**src/rtl/waveform_meter.sv**
```systemverilog
// Receive-side waveform monitor: measures period (clk cycles) and per-period
// signed min/max of a sample stream, using peak (slope) or edge (level) events.
module waveform_meter #(
  parameter int unsigned DATA_WIDTH = 8,
  parameter int unsigned PER_WIDTH  = 24
) (
  input  logic                         clk,
  input  logic                         rst,
  input  logic signed [DATA_WIDTH-1:0] sample_i,
  input  logic                         sample_valid_i,
  input  logic                         mode_i,
  input  logic                         clear_i,
  output logic        [PER_WIDTH-1:0]  period_o,
  output logic signed [DATA_WIDTH-1:0] max_o,
  output logic signed [DATA_WIDTH-1:0] min_o,
  output logic                         meas_valid_o,
  output logic                         timeout_o
);

  typedef enum logic [1:0] {
    ST_IDLE,
    ST_ARM,
    ST_MEASURE
  } state_e;

  localparam logic [PER_WIDTH-1:0]         CNT_MAX  = '1;
  // Saturating on the edge where cnt would become all-ones keeps cnt+1 in range,
  // so an event on that same edge reports period = 2^PER_WIDTH-1 naturally.
  localparam logic [PER_WIDTH-1:0]         CNT_SAT  = CNT_MAX - PER_WIDTH'(1);
  localparam logic signed [DATA_WIDTH-1:0] ZERO     = '0;

  state_e                       state_q;
  logic        [PER_WIDTH-1:0]  cnt_q;
  logic signed [DATA_WIDTH-1:0] prev_q;
  logic signed [DATA_WIDTH-1:0] max_run_q;
  logic signed [DATA_WIDTH-1:0] min_run_q;
  logic                         dir_up_q;
  logic                         low_seen_q;
  logic                         mode_q;
  logic        [PER_WIDTH-1:0]  period_q;
  logic signed [DATA_WIDTH-1:0] max_q;
  logic signed [DATA_WIDTH-1:0] min_q;
  logic                         meas_valid_q;
  logic                         timeout_q;

  logic rearm_c;
  logic slope_ev_c;
  logic level_ev_c;
  logic event_c;
  logic sat_c;
  logic [PER_WIDTH-1:0] cnt_d;

  // Event detection and re-arm decode
  always_comb begin
    rearm_c    = clear_i | (mode_i != mode_q);
    slope_ev_c = dir_up_q & (sample_i < prev_q);
    level_ev_c = low_seen_q & (sample_i > ZERO);
    event_c    = sample_valid_i & (state_q != ST_IDLE) & (mode_q ? level_ev_c : slope_ev_c);
    sat_c      = (cnt_q == CNT_SAT);
    cnt_d      = cnt_q + PER_WIDTH'(1);
  end

  always_ff @(posedge clk or posedge rst) begin
    if (rst) begin
      state_q      <= ST_IDLE;
      cnt_q        <= '0;
      prev_q       <= '0;
      max_run_q    <= '0;
      min_run_q    <= '0;
      dir_up_q     <= 1'b0;
      low_seen_q   <= 1'b0;
      mode_q       <= 1'b0;
      period_q     <= '0;
      max_q        <= '0;
      min_q        <= '0;
      meas_valid_q <= 1'b0;
      timeout_q    <= 1'b0;
    end else begin
      meas_valid_q <= 1'b0;
      timeout_q    <= 1'b0;
      mode_q       <= mode_i;
      if (rearm_c) begin
        state_q    <= ST_IDLE;
        cnt_q      <= '0;
        dir_up_q   <= 1'b0;
        low_seen_q <= 1'b0;
        max_run_q  <= '0;
        min_run_q  <= '0;
      end else begin
        case (state_q)
          ST_IDLE: begin
            if (sample_valid_i) begin
              prev_q  <= sample_i;
              state_q <= ST_ARM;
            end
          end
          ST_ARM, ST_MEASURE: begin
            if (sample_valid_i) begin
              prev_q <= sample_i;
              if (sample_i > prev_q) begin
                dir_up_q <= 1'b1;
              end else if (sample_i < prev_q) begin
                dir_up_q <= 1'b0;
              end
              if (mode_q && level_ev_c) begin
                low_seen_q <= 1'b0;
              end else if (sample_i < ZERO) begin
                low_seen_q <= 1'b1;
              end
              // The event sample opens the next period's extrema window
              if (event_c) begin
                max_run_q <= sample_i;
                min_run_q <= sample_i;
              end else begin
                if (sample_i > max_run_q) max_run_q <= sample_i;
                if (sample_i < min_run_q) min_run_q <= sample_i;
              end
            end
            if (event_c) begin
              cnt_q   <= '0;
              state_q <= ST_MEASURE;
              if (state_q == ST_MEASURE) begin
                period_q     <= cnt_d;
                max_q        <= max_run_q;
                min_q        <= min_run_q;
                meas_valid_q <= 1'b1;
              end
            end else if (sat_c) begin
              cnt_q     <= '0;
              timeout_q <= 1'b1;
              state_q   <= ST_ARM;
            end else begin
              cnt_q <= cnt_d;
            end
          end
          default: begin
            state_q <= ST_IDLE;
            cnt_q   <= '0;
          end
        endcase
      end
    end
  end

  assign period_o     = period_q;
  assign max_o        = max_q;
  assign min_o        = min_q;
  assign meas_valid_o = meas_valid_q;
  assign timeout_o    = timeout_q;

endmodule

```
**config.mk**
```make
export PLATFORM = asap7
export DESIGN_NAME = waveform_meter
export DESIGN_NICKNAME = d
export VERILOG_FILES = /design/src/rtl/waveform_meter.sv
export SDC_FILE = /design/constraint.sdc
export NUM_CORES = 1
export LEC_CHECK = 0
export BUFFER_PORTS_ARGS = -buffer_cell BUFx2_ASAP7_75t_R
export CELL_PAD_IN_SITES_DETAIL_PLACEMENT = 0
export CELL_PAD_IN_SITES_GLOBAL_PLACEMENT = 1
export CORE_ASPECT_RATIO = 1.25
export CORE_UTILIZATION = 49
export CORNER = TC
export DETAILED_ROUTE_END_ITERATION = 8
export PLACE_DENSITY_LB_ADDON = 0.1
export SLEW_MARGIN = 40
export SYNTH_ARGS = -nofsm -noshare
export SYNTH_HDL_FRONTEND = slang
export SYNTH_SLANG_ARGS = --single-unit
```
**constraint.sdc**
```tcl
# times in ps, capacitances in fF
create_clock -name clk -period 530 [get_ports clk]
set_clock_uncertainty 10 [all_clocks]
set_input_delay 106 -clock clk [delete_from_list [all_inputs] [get_ports clk]]
set_output_delay 106 -clock clk [all_outputs]
set_load 1 [all_outputs]
```
==> key figures, run 1 <==
Synthesis
  – Post-Synthesis Cell Area: roughly 76 um2
  – Syn avg cell area: about 0.15 um2
  – Post-Synthesis Cells: 517
  – Register bit total from synthesis: between 90 and 100
  – Synth Warn #: 1
  – Yosys top cell area share: 47.3%
  – Synth unique cells: 37
  – Ranking of synthesized cells by area: DFFASRHQNx1 (47%), OA21x2 (6.7%), NAND2x1 (5.3%), INVx1 (4.1%), AO22x1 (4.0%)
  – Cell taking the most area after synthesis: DFFASRHQNx1
  – Sequential fraction of the synthesis area: 47.3%

Pwr
  – Sw Ratio: roughly a third
  – Power Total: 323 uW
  – VDD IR max: 1.80 mV
  – Share of total power in sequential cells: 43.0%
  – NetSw: around 110 uW
  – Int Pwr: approximately 210 uW
  – Comb pwr share: 20.1%
  – Clock power frac: a little under two fifths
  – Leakage: roughly 0.065 uW
  – PD cells: ~3700 nW/um2

Clocking
  – Hold buffer count at CTS: 0
  – Clock buffer depth: 2
  – Clk sink count: 95
  – Total CTS buffers: 9
  – Skew-Pair Late Insertion Delay: 66 ps
  – Post-CTS sizing: 0
  – H-tree depth: 3
  – CTS tree: built
  – CTS Root Buffer Type: BUFx4
  – Clk pin slew, worst setup/hold paths: ~29 ps
  – # Post-CTS Setup Buffers: 0

Layout
  – Filler cells: ~850
  – Area Overhead vs Synth: 15.3%
  – Ant diodes: 0
  – Fraction of layout cells with a size suffix above 1: between 30% and 40%
  – NumNets Final: about 670

Worst setup path
  – Worst Setup End Kind: register
  – Worst path slowest cell: DFFASRHQNx1
  – Critical path, cell by cell: OR4x1 > OR3x1 > OR5x1 > OR3x2 > NOR3x2 > XNOR2x1 > AO21x2
  – Worst path max stage delay: around 87 ps
  – CP Launch Type: register
  – Critical Path RT: ~570 ps
  – Crit-path leading delay family: simple AND/OR/NAND/NOR gates
  – Buf/Inv on CP: 0
  – Arrival time worst endpoint: just under 500 ps
  – Critical path type: register to register
  – Max FO, Critical Path: 9

Die
  – I/O pins: 55
  – Die Wd: between 10 and 15 um
  – Starting Density: 49.7%
  – Die Y: ~16 um
  – Area of the die: ~210 um2
  – Std cell rows: a little over 50
  – Area of the core: approximately 150 um2

Timing
  – Max-slew violations: 0
  – Normalized max-slew margin: 55.5%
  – Final setup fails: 0
  – Setup WS post-layout: 78.1 ps
  – Fin crit period: approximately 450 ps
  – RSZ-0062 raised after global routing: false
  – Total negative slack: 0 ps
  – Period utilization: between 80% and 90%
  – Worst slew pin tran: around 140 ps
  – Fmax: about 2200 MHz
  – Hold slack final: between 20 and 30 ps
  – Final hold violations: 0

Placement
  – DP HPWL: a little over 1 mm
  – GPL Wtd Cong: between 0.5 and 0.6
  – Pre-CTS setup slack: 77.6 ps
  – Number of port buffers: between 50 and 60

Detailed routing
  – DR top layer: M5
  – Post-DR vias/cell: around 6.6
  – Routed WL: approximately 1.4 mm
  – WL M2: 509 um
  – DRT Pass-1 Iters: 2
  – Via count: about 5000
  – Post-route ant nets: 0
  – Drt drc: 0
  – Initial DRC Count: 83
  – Routed M3 length: about 770 um
  – WL/cell: ~1.8 um
  – Routed wl M4: between 60 and 70 um

GRT
  – Total track usage: 8.43%
  – Largest net degree at the start of global routing: 74
  – Wire length of the first global-routing pass: 2.29 mm
  – Vias in the first global route: about 4800
  – Total grt overflow: 0

Flow run
  – Max-cap violation count: 0

Status
  – Status: finished clean

Worst hold path
  – Worst min-delay path category: input pin to register
-- sequential cells by signal, indices dropped and copies added (netlist names) --
| name | cells |
|---|---|
| min_run_q | 8 |
| timeout_o | 1 |
| meas_valid_o | 1 |
| max_run_q | 8 |
| state_q | 2 |
| min_o | 8 |
| mode_q | 1 |
| prev_q | 8 |
| max_o | 8 |
| cnt_q | 24 |
| period_o | 24 |
| low_seen_q | 1 |
| dir_up_q | 1 |
-- cells in the final DEF, fill, tap and decap left out, drive strengths merged, types with 4 or more instances in the layout --
cell type / n
TIEHI: 95
OA211: 9
OAI22: 11
AND2: 10
OAI21: 21
NAND2: 46
INV: 76
OR2: 13
OA22: 4
AO21: 36
AND3: 14
NOR2: 14
OA21: 50
OR3: 15
XOR2: 8
AO22: 23
OR5: 4
DFFASRHQN: 95
OR4: 9
XNOR2: 16
BUF: 76
-- synthesized netlist by cell type --
cell type    number
AND4x1            2
OR4x1             9
TIEHIx1           1
AO221x1           2
OA211x2           9
NOR3x1            1
OA22x2            4
BUFx2            26
OR2x2            13
AND2x2           10
NAND2x1          46
BUFx3             2
OR5x1             4
AO22x1           23
OR3x2             1
DFFASRHQNx1      95
AO32x1            1
NAND3x1           1
OA221x2           1
NOR2x1           14
INVx1            72
AO211x2           1
BUFx6f            3
XNOR2x1           1
AO21x1           34
XNOR2x2          15
OR3x1            14
AOI21x1           2
OAI22x1          11
OAI21x1          21
OA21x2           50
AO21x2            2
BUFx4f            2
XOR2x2            8
NOR3x2            1
AO31x2            1
AND3x1           14
-- per-layer routing --
| metal | vias to the layer above | global-route usage [%] |
|---|---|---|
| M1 | 1909 | - |
| M2 | 2857 | 16.8 |
| M3 | 179 | 19.4 |
| M4 | 48 | 2.09 |
| M5 | 0 | 2.46 |
| M6 | 0 | 0 |
| M7 | - | 0 |
-- cell families (layout without fill, tap and decap cells) --
group                     after synthesis  after routing  share of synthesized area, %
other                                   1             95                        0.0574
xor gates and xnor gates               24             24                          5.07
and+or+nand+nor                       130            130                          15.8
AOI/OAI and AO/OA                     162            162                          24.1
DFF                                    95             95                          47.3
buffers and inverters                 105            152                          7.74
-- per-stage QoR --
step	utilization [%]	std cells	cell area (um2)
3_5_place_dp	55.8	743	85.5
6_report	57.3	760	87.8
2_1_floorplan	-	611	80.3
3_3_place_gp	55.6	741	85.2
5_1_grt	57.3	760	87.8
4_1_cts	56.9	758	87.1
-- layout make-up --
type / count / area (um2) / area share, %
Tap cell: 102 / 2.97 / 3.39
Multi-Input combinational cell: 316 / 34.2 / 39.0
Clock inverter: 4 / 0.365 / 0.415
Sequential cell: 95 / 36.0 / 41.0
Clock buffer: 11 / 1.27 / 1.44
Tie cell: 95 / 4.16 / 4.73
Inverter: 72 / 3.21 / 3.65
Timing Repair Buffer: 65 / 5.60 / 6.38
-- power by group through the flow --
stage	Combinational, uW	Sequential [uW]	Clock, uW
after floorplan	58.2	142	0
after detailed placement	63.4	144	0
after CTS	63.6	139	122
final	65.0	139	119
after global routing	68.7	140	128
after global placement	62.1	144	0
-- worst paths after layout --
check,startpoint,end,slack (ps),cells after the start
worst max-delay path,cnt_q[1],period_o[23],78,7
worst min-delay path,mode_i,mode_q,28,1
worst max register to register,cnt_q[1],period_o[23],78,7
worst min register to register,period_o[19],period_o[19],46,1
max in group asynchronous,rst,prev_q[2],378,4
min in group asynchronous,rst,cnt_q[14],32,2
Note: power is estimated with default switching activity, not from simulation.
==> run 2: changes to the inputs <==
--- a/config.mk
+++ b/config.mk
@@ -5,11 +5,12 @@
 export SDC_FILE = /design/constraint.sdc
 export NUM_CORES = 1
 export LEC_CHECK = 0
+export ABC_AREA = 1
 export BUFFER_PORTS_ARGS = -buffer_cell BUFx2_ASAP7_75t_R
 export CELL_PAD_IN_SITES_DETAIL_PLACEMENT = 0
 export CELL_PAD_IN_SITES_GLOBAL_PLACEMENT = 1
 export CORE_ASPECT_RATIO = 1.25
-export CORE_UTILIZATION = 49
+export CORE_UTILIZATION = 48
 export CORNER = TC
 export DETAILED_ROUTE_END_ITERATION = 8
 export PLACE_DENSITY_LB_ADDON = 0.1
==> run 2 against run 1 <==
  * First-iteration DRC count increased by 33%
  * Routed wire length increased by 4.7%
  * Global-route usage about the same
  * Power increased by 18%
  * Via count increased by 3.0%
  * Sequential share of layout area decreased by 2.3 points
  * Hold slack improved by 3.4 ps
  * Register-to-register slack improved by 65 ps
  * Final cell count increased by 13%
  * Critical endpoint unchanged
  * Largest cell class is now multi-input gates
==> key figures, run 2 <==
Detailed routing
  – DRT Pass-1 Iters: 3
  – Post-route ant nets: 0
  – Routed WL: between 1 and 1.5 mm
  – Initial DRC Count: 110
  – Drt drc: 0
  – Via count: between 5000 and 6000
  – Post-DR vias/cell: 6.01
  – WL/cell: about 1.7 um

Synthesis
  – Register bit total from synthesis: between 90 and 100
  – Most frequent cells after synthesis: INVx1 (118), NAND2x1 (114), DFFASRHQNx1 (95)
  – Ys async rst share: between 90% and 100%
  – Most numerous cell in the Yosys netlist: INVx1
  – Synth Warn #: 1
  – Ranking of synthesized cells by area: DFFASRHQNx1 (44%), NAND2x1 (12%), INVx1 (6.4%), NOR2x1 (4.9%), XOR2x2 (4.6%)
  – Yosys top cell area share: between 40% and 50%
  – Main synth FF type: DFFASRHQNx1
  – Cell taking the most area after synthesis: DFFASRHQNx1
  – Sequential fraction of the synthesis area: around 44%
  – Synth unique cells: 32
  – Post-Synthesis Cell Area: 81.0 um2
  – Post-Synthesis Cells: 601
  – Syn avg cell area: about 0.13 um2

Placement
  – DP HPWL: 1.11 mm
  – GPL Wtd Cong: around 0.53
  – Number of port buffers: 54
  – Placed Area: roughly 91 um2

Die
  – Starting Density: slightly below 50%
  – Area of the die: roughly 230 um2
  – Die Y: between 15 and 20 um
  – Die Wd: between 10 and 15 um
  – Area of the core: ~170 um2
  – Std cell rows: 53
  – I/O pins: 55

Timing
  – Max-slew violations: 0
  – Fin crit period: between 300 and 400 ps
  – Final hold violations: 0
  – Period utilization: 73.0%
  – RSZ-0062 raised after global routing: false
  – Final setup fails: 0
  – Worst slew pin tran: 161 ps
  – Normalized max-slew margin: 49.8%
  – Total negative slack: 0 ps
  – Fmax: 2580 MHz

Pwr
  – PD cells: just over 4000 nW/um2
  – Int Pwr: about 240 uW
  – Clock power frac: between 30% and 40%
  – Share of total power in sequential cells: between 40% and 50%
  – Sw Ratio: between 30% and 40%
  – VDD IR max: ~1.2 mV
  – Comb pwr share: a little under a quarter
  – NetSw: around 140 uW
  – Leakage: between 0.06 and 0.07 uW

Clocking
  – CTS tree: built
  – # Post-CTS Setup Buffers: 0
  – Clk sink count: 95
  – Total CTS buffers: 9
  – Hold buffer count at CTS: 0
  – Clock buffer depth: 2
  – Clk pin slew, worst setup/hold paths: 28 ps
  – Skew-Pair Late Insertion Delay: around 67 ps
  – Post-CTS sizing: 0
  – H-tree depth: 3
  – CTS Root Buffer Type: BUFx4

Layout
  – Area Overhead vs Synth: 14.8%
  – NumNets Final: 758
  – Commonest non-fill, non-tap cells in the layout: INVx1 (117), NAND2x1 (114), DFFASRHQNx1 (95), TIEHIx1 (95), BUFx2 (55)
  – Fraction of layout cells with a size suffix above 1: between 20% and 30%
  – Ant diodes: 0
  – Commonest non-fill, non-tap cell in the layout: INVx1
  – Finished layout cell area: a little over 90 um2

Worst setup path
  – Critical path type: register to register
  – Arrival time worst endpoint: 424 ps
  – Worst Setup End Kind: register
  – Reg-to-reg critical path startpoint: prev_q[6]
  – Max FO, Critical Path: 40
  – Start point of the critical path: prev_q[6]
  – Critical Path RT: 567 ps
  – CP Launch Type: register

Flow run
  – Max-cap violation count: 0

GRT
  – Total track usage: between 8 and 9%
  – Total grt overflow: 0
  – Vias in the first global route: 4935
  – Largest net degree at the start of global routing: 52
  – Wire length of the first global-routing pass: between 2 and 2.5 mm

Status
  – Status: finished clean

Worst hold path
  – Worst min-delay path category: input pin to register
  – Min-delay src: mode_i
## run 2: cell count changes after synthesis, sizes merged, moves of 19 or more
| cell | change |
|---|---|
| NOR2 | +32 |
| AO21 | -19 |
| NAND2 | +70 |
| OA21 | -22 |
| INV | +49 |
## run 2: stage by stage
| step | power (uW) | utilization (%) | cells | hold WS, ps | setup slack, ps |
|---|---|---|---|---|---|
| CTS | 385 | 56.2 | 856 | 30.2 | 147 |
| finish | 382 | 56.2 | 856 | 31.5 | 143 |
| global route | 396 | 56.2 | 856 | 26.7 | 126 |
| global placement | 255 | 55.1 | 840 | 46.6 | 103 |
| floorplan | 242 | - | 695 | 44.8 | 143 |
| detailed placement | 256 | 55.1 | 840 | 46.8 | 96.4 |
## run 2: final cells by class
cell class	count	area, um2
Tap cell	106	3.09
Sequential cell	95	36.0
Multi-Input combinational cell	364	38.0
Inverter	121	5.37
Tie cell	95	4.16
Clock buffer	13	1.57
Fill cell	928	72.4
Clock inverter	3	0.277
Timing Repair Buffer	59	4.55
## run 2: power by group through the flow
stage               Clock, uW  Sequential, uW  Combinational [uW]
detailed placement          0             168                87.9
CTS                       133             163                88.2
finish                    131             163                87.7
global placement            0             168                87.3
global route              139             164                93.0
floorplan                   0             165                76.3
## run 2: final timing paths
kind / endpoint / slack [ps] / depth (start not counted)
min in group asynchronous: period_o[20] / 61 / 2
worst min-delay path: mode_q / 32 / 1
worst max register to register: period_o[23] / 143 / 11
worst max-delay path: period_o[23] / 143 / 11
worst min register to register: period_o[7] / 45 / 1
max in group asynchronous: period_o[2] / 336 / 3
## run 2: metal layers
| metal | GRT usage, % | vias up | wire length [um] |
|---|---|---|---|
| M1 | - | 2032 | - |
| M2 | 17.2 | 2887 | 503 |
| M7 | 0 | - | 0 |
| M4 | 2.06 | 50 | 75 |
| M3 | 19.0 | 173 | 830 |
| M6 | 0 | 0 | 0 |
| M5 | 2.42 | 0 | 49 |
## run 2: worst max-delay path: stages, from the launching register on
cell,delay [ps]
DFFASRHQNx1,89
XOR2x1,41
NAND2x2,23
NOR2x1,18
NAND2x1,15
AOI21x1,12
OAI21x1,23
NAND2x1,23
NOR2x2,17
BUFx6f,37
NOR2x1,25
AOI21x1,16
## run 2: kinds of logic after synthesis
group / synth area share [%]
other cells: 0.0540
buf+inv: 8.64
fa+ha+maj: 0.486
simple gates: 23.3
flops: 44.5
compound gates: 16.7
xor+xnor: 6.35
==> run 3: changes to the inputs <==
--- a/config.mk
+++ b/config.mk
@@ -10,7 +10,7 @@
 export CELL_PAD_IN_SITES_DETAIL_PLACEMENT = 0
 export CELL_PAD_IN_SITES_GLOBAL_PLACEMENT = 1
 export CORE_ASPECT_RATIO = 1.25
-export CORE_UTILIZATION = 48
+export CORE_UTILIZATION = 44
 export CORNER = TC
 export DETAILED_ROUTE_END_ITERATION = 8
 export PLACE_DENSITY_LB_ADDON = 0.1
==> constraint.sdc (replaced) <==
# times in ps, capacitances in fF
create_clock -name clk -period 340 [get_ports clk]
set_clock_uncertainty 10 [all_clocks]
set_input_delay 68 -clock clk [delete_from_list [all_inputs] [get_ports clk]]
set_output_delay 68 -clock clk [all_outputs]
set_load 1 [all_outputs]
==> run 3 against run 2 <==
  * The flow now finishes with violations (setup timing)
  * Sequential share of layout area down 3.5 points
  * Clock-buffer cell count decreased by 2
  * Sequential power is 55% higher
  * Critical path type unchanged
  * Critical endpoint is now min_run_q[1]
==> key figures, run 3 (same netlist as run 2, synthesis figures left out) <==
Placement
  – Dpl cells: 897
  – Number of port buffers: 54
  – Placed Area: slightly below 100 um2
  – DP HPWL: approximately 1.2 mm
  – Pre-CTS setup slack: -24.1 ps
  – GPL Wtd Cong: ~0.52

Worst setup path
  – Arrival time worst endpoint: around 380 ps
  – Critical Path RT: between 300 and 400 ps
  – CP Launch Type: register
  – Worst Setup End Kind: register
  – Critical path type: register to register
  – Max FO, Critical Path: 8

Timing
  – RSZ-0062 raised after global routing: true
  – Setup WS post-layout: -5.50 ps
  – Final hold violations: 0
  – Fin crit period: around 350 ps
  – Final setup fails: 32
  – Worst slew pin tran: around 120 ps
  – Normalized max-slew margin: between 60% and 70%
  – Max-slew violations: 0
  – Period utilization: 102%
  – Fmax: between 2000 and 3000 MHz
  – Total negative slack: -60.3 ps

Die
  – Die Y: 17.2 um
  – Area of the die: between 200 and 250 um2
  – Die Wd: roughly 14 um
  – I/O pins: 55
  – Area of the core: about 180 um2
  – Std cell rows: between 50 and 60
  – Starting Density: between 40% and 50%

Pwr
  – PD cells: 5960 nW/um2
  – VDD IR max: 1.96 mV
  – Leakage: 0.0841 uW
  – Power Total: ~610 uW

Clocking
  – H-tree depth: 3
  – Skew-Pair Late Insertion Delay: roughly 67 ps
  – CTS tree: built
  – Clk pin slew, worst setup/hold paths: just under 30 ps
  – Total CTS buffers: 9
  – Clk sink count: between 90 and 100
  – Clock buffer depth: 2
  – CTS Root Buffer Type: BUFx4

Layout
  – Finished layout cell area: ~100 um2
  – Ant diodes: 0
  – Area Overhead vs Synth: 26.3%
  – NumNets Final: 832
  – Commonest non-fill, non-tap cell in the layout: INVx1
  – Fraction of layout cells with a size suffix above 1: a little under a third
  – Filler cells: approximately 1000
  – Commonest non-fill, non-tap cells in the layout: INVx1 (116), NAND2x1 (107), DFFASRHQNx1 (95), TIEHIx1 (95), BUFx2 (56)
  – Layout Cells excl Fill: 933

Status
  – Failing checks: setup timing
  – Status: finished, violations left

Flow run
  – Max-cap violation count: 0

GRT
  – Total grt overflow: 0
  – Total track usage: between 8 and 9%
  – Wire length of the first global-routing pass: around 2.6 mm
  – GRT M2 Usage: between 10% and 20%
  – Vias in the first global route: 5485
  – M3 global-route usage: ~20%
  – M4 GRT Util: 1.46%
  – Largest net degree at the start of global routing: 96
  – Gr busiest metal: M3

Detailed routing
  – DRT Pass-1 Iters: 3
  – Via count: approximately 5500
  – WL/cell: ~1.7 um
  – Routed WL: about 1.6 mm
  – Drt drc: 0
  – Post-route ant nets: 0
  – Initial DRC Count: 56
  – Post-DR vias/cell: between 5 and 6

Worst hold path
  – Worst min-delay path category: input pin to register
==> run 3: power by group <==
group,leakage [uW],internal [uW],switching [uW]
sequential,0.0150,236,15.4
combinational,0.0672,77.6,95.1
clock,0.00188,69.3,116
total,0.0841,383,227
==> run 3: area by class of cell <==
type,count,area (um2),share of cell area [%]
sequential,95,36.0,35.2
tap,110,3.21,3.13
clock inverter,4,0.365,0.356
inverter,121,5.41,5.29
multi-input combinational,364,38.5,37.7
timing repair buffer,133,13.5,13.1
clock buffer,11,1.20,1.17
tie,95,4.16,4.06
==> run 3: worst paths after layout <==
path | start | endpoint | slack [ps] | cells past startpoint
hold reg to reg | period_o[11] | period_o[11] | 45 | 1
hold / removal | mode_i | mode_q | 11 | 2
setup reg to reg | prev_q[6] | min_run_q[1] | -5 | 12
setup / recovery | prev_q[6] | min_run_q[1] | -5 | 12
max in group asynchronous | rst | max_run_q[5] | 206 | 4
min in group asynchronous | rst | period_o[20] | 17 | 3
==> run 3: per-stage QoR <==
step	utilization (%)	hold WS, ps
after floorplan	-	44.8
after global placement	53.6	46.6
after detailed placement	53.6	46.9
after CTS	56.0	8.61
after global routing	57.0	5.89
final	57.0	10.8
==> run 3: timing repair <==
action	in CTS	in global routing
gates resized for setup	25	16
hold buffers	1	0
setup endpoints to repair	51	74
hold endpoints to repair	1	0
pin swaps	9	15
cloned	5	1
setup buffers	8	5
==> run 3: worst max-delay path: stages, from the launching register on <==
cell and delay [ps]:
DFFASRHQNx1 80, XOR2x1 38, NAND2x2 21, NOR2x1 18, NAND2x1 15, AOI21x1 12, OAI21x1 17, BUFx3 23
AOI21x1 16, AOI21x1 19, BUFx6f 28, NAND2x1 13, NAND2x1 14
==> run 3: metal layers <==
metal	up-vias	routed length, um
M7	-	0
M6	0	0
M5	0	48
M4	49	67
M3	179	938
M2	3088	543
M1	2178	-
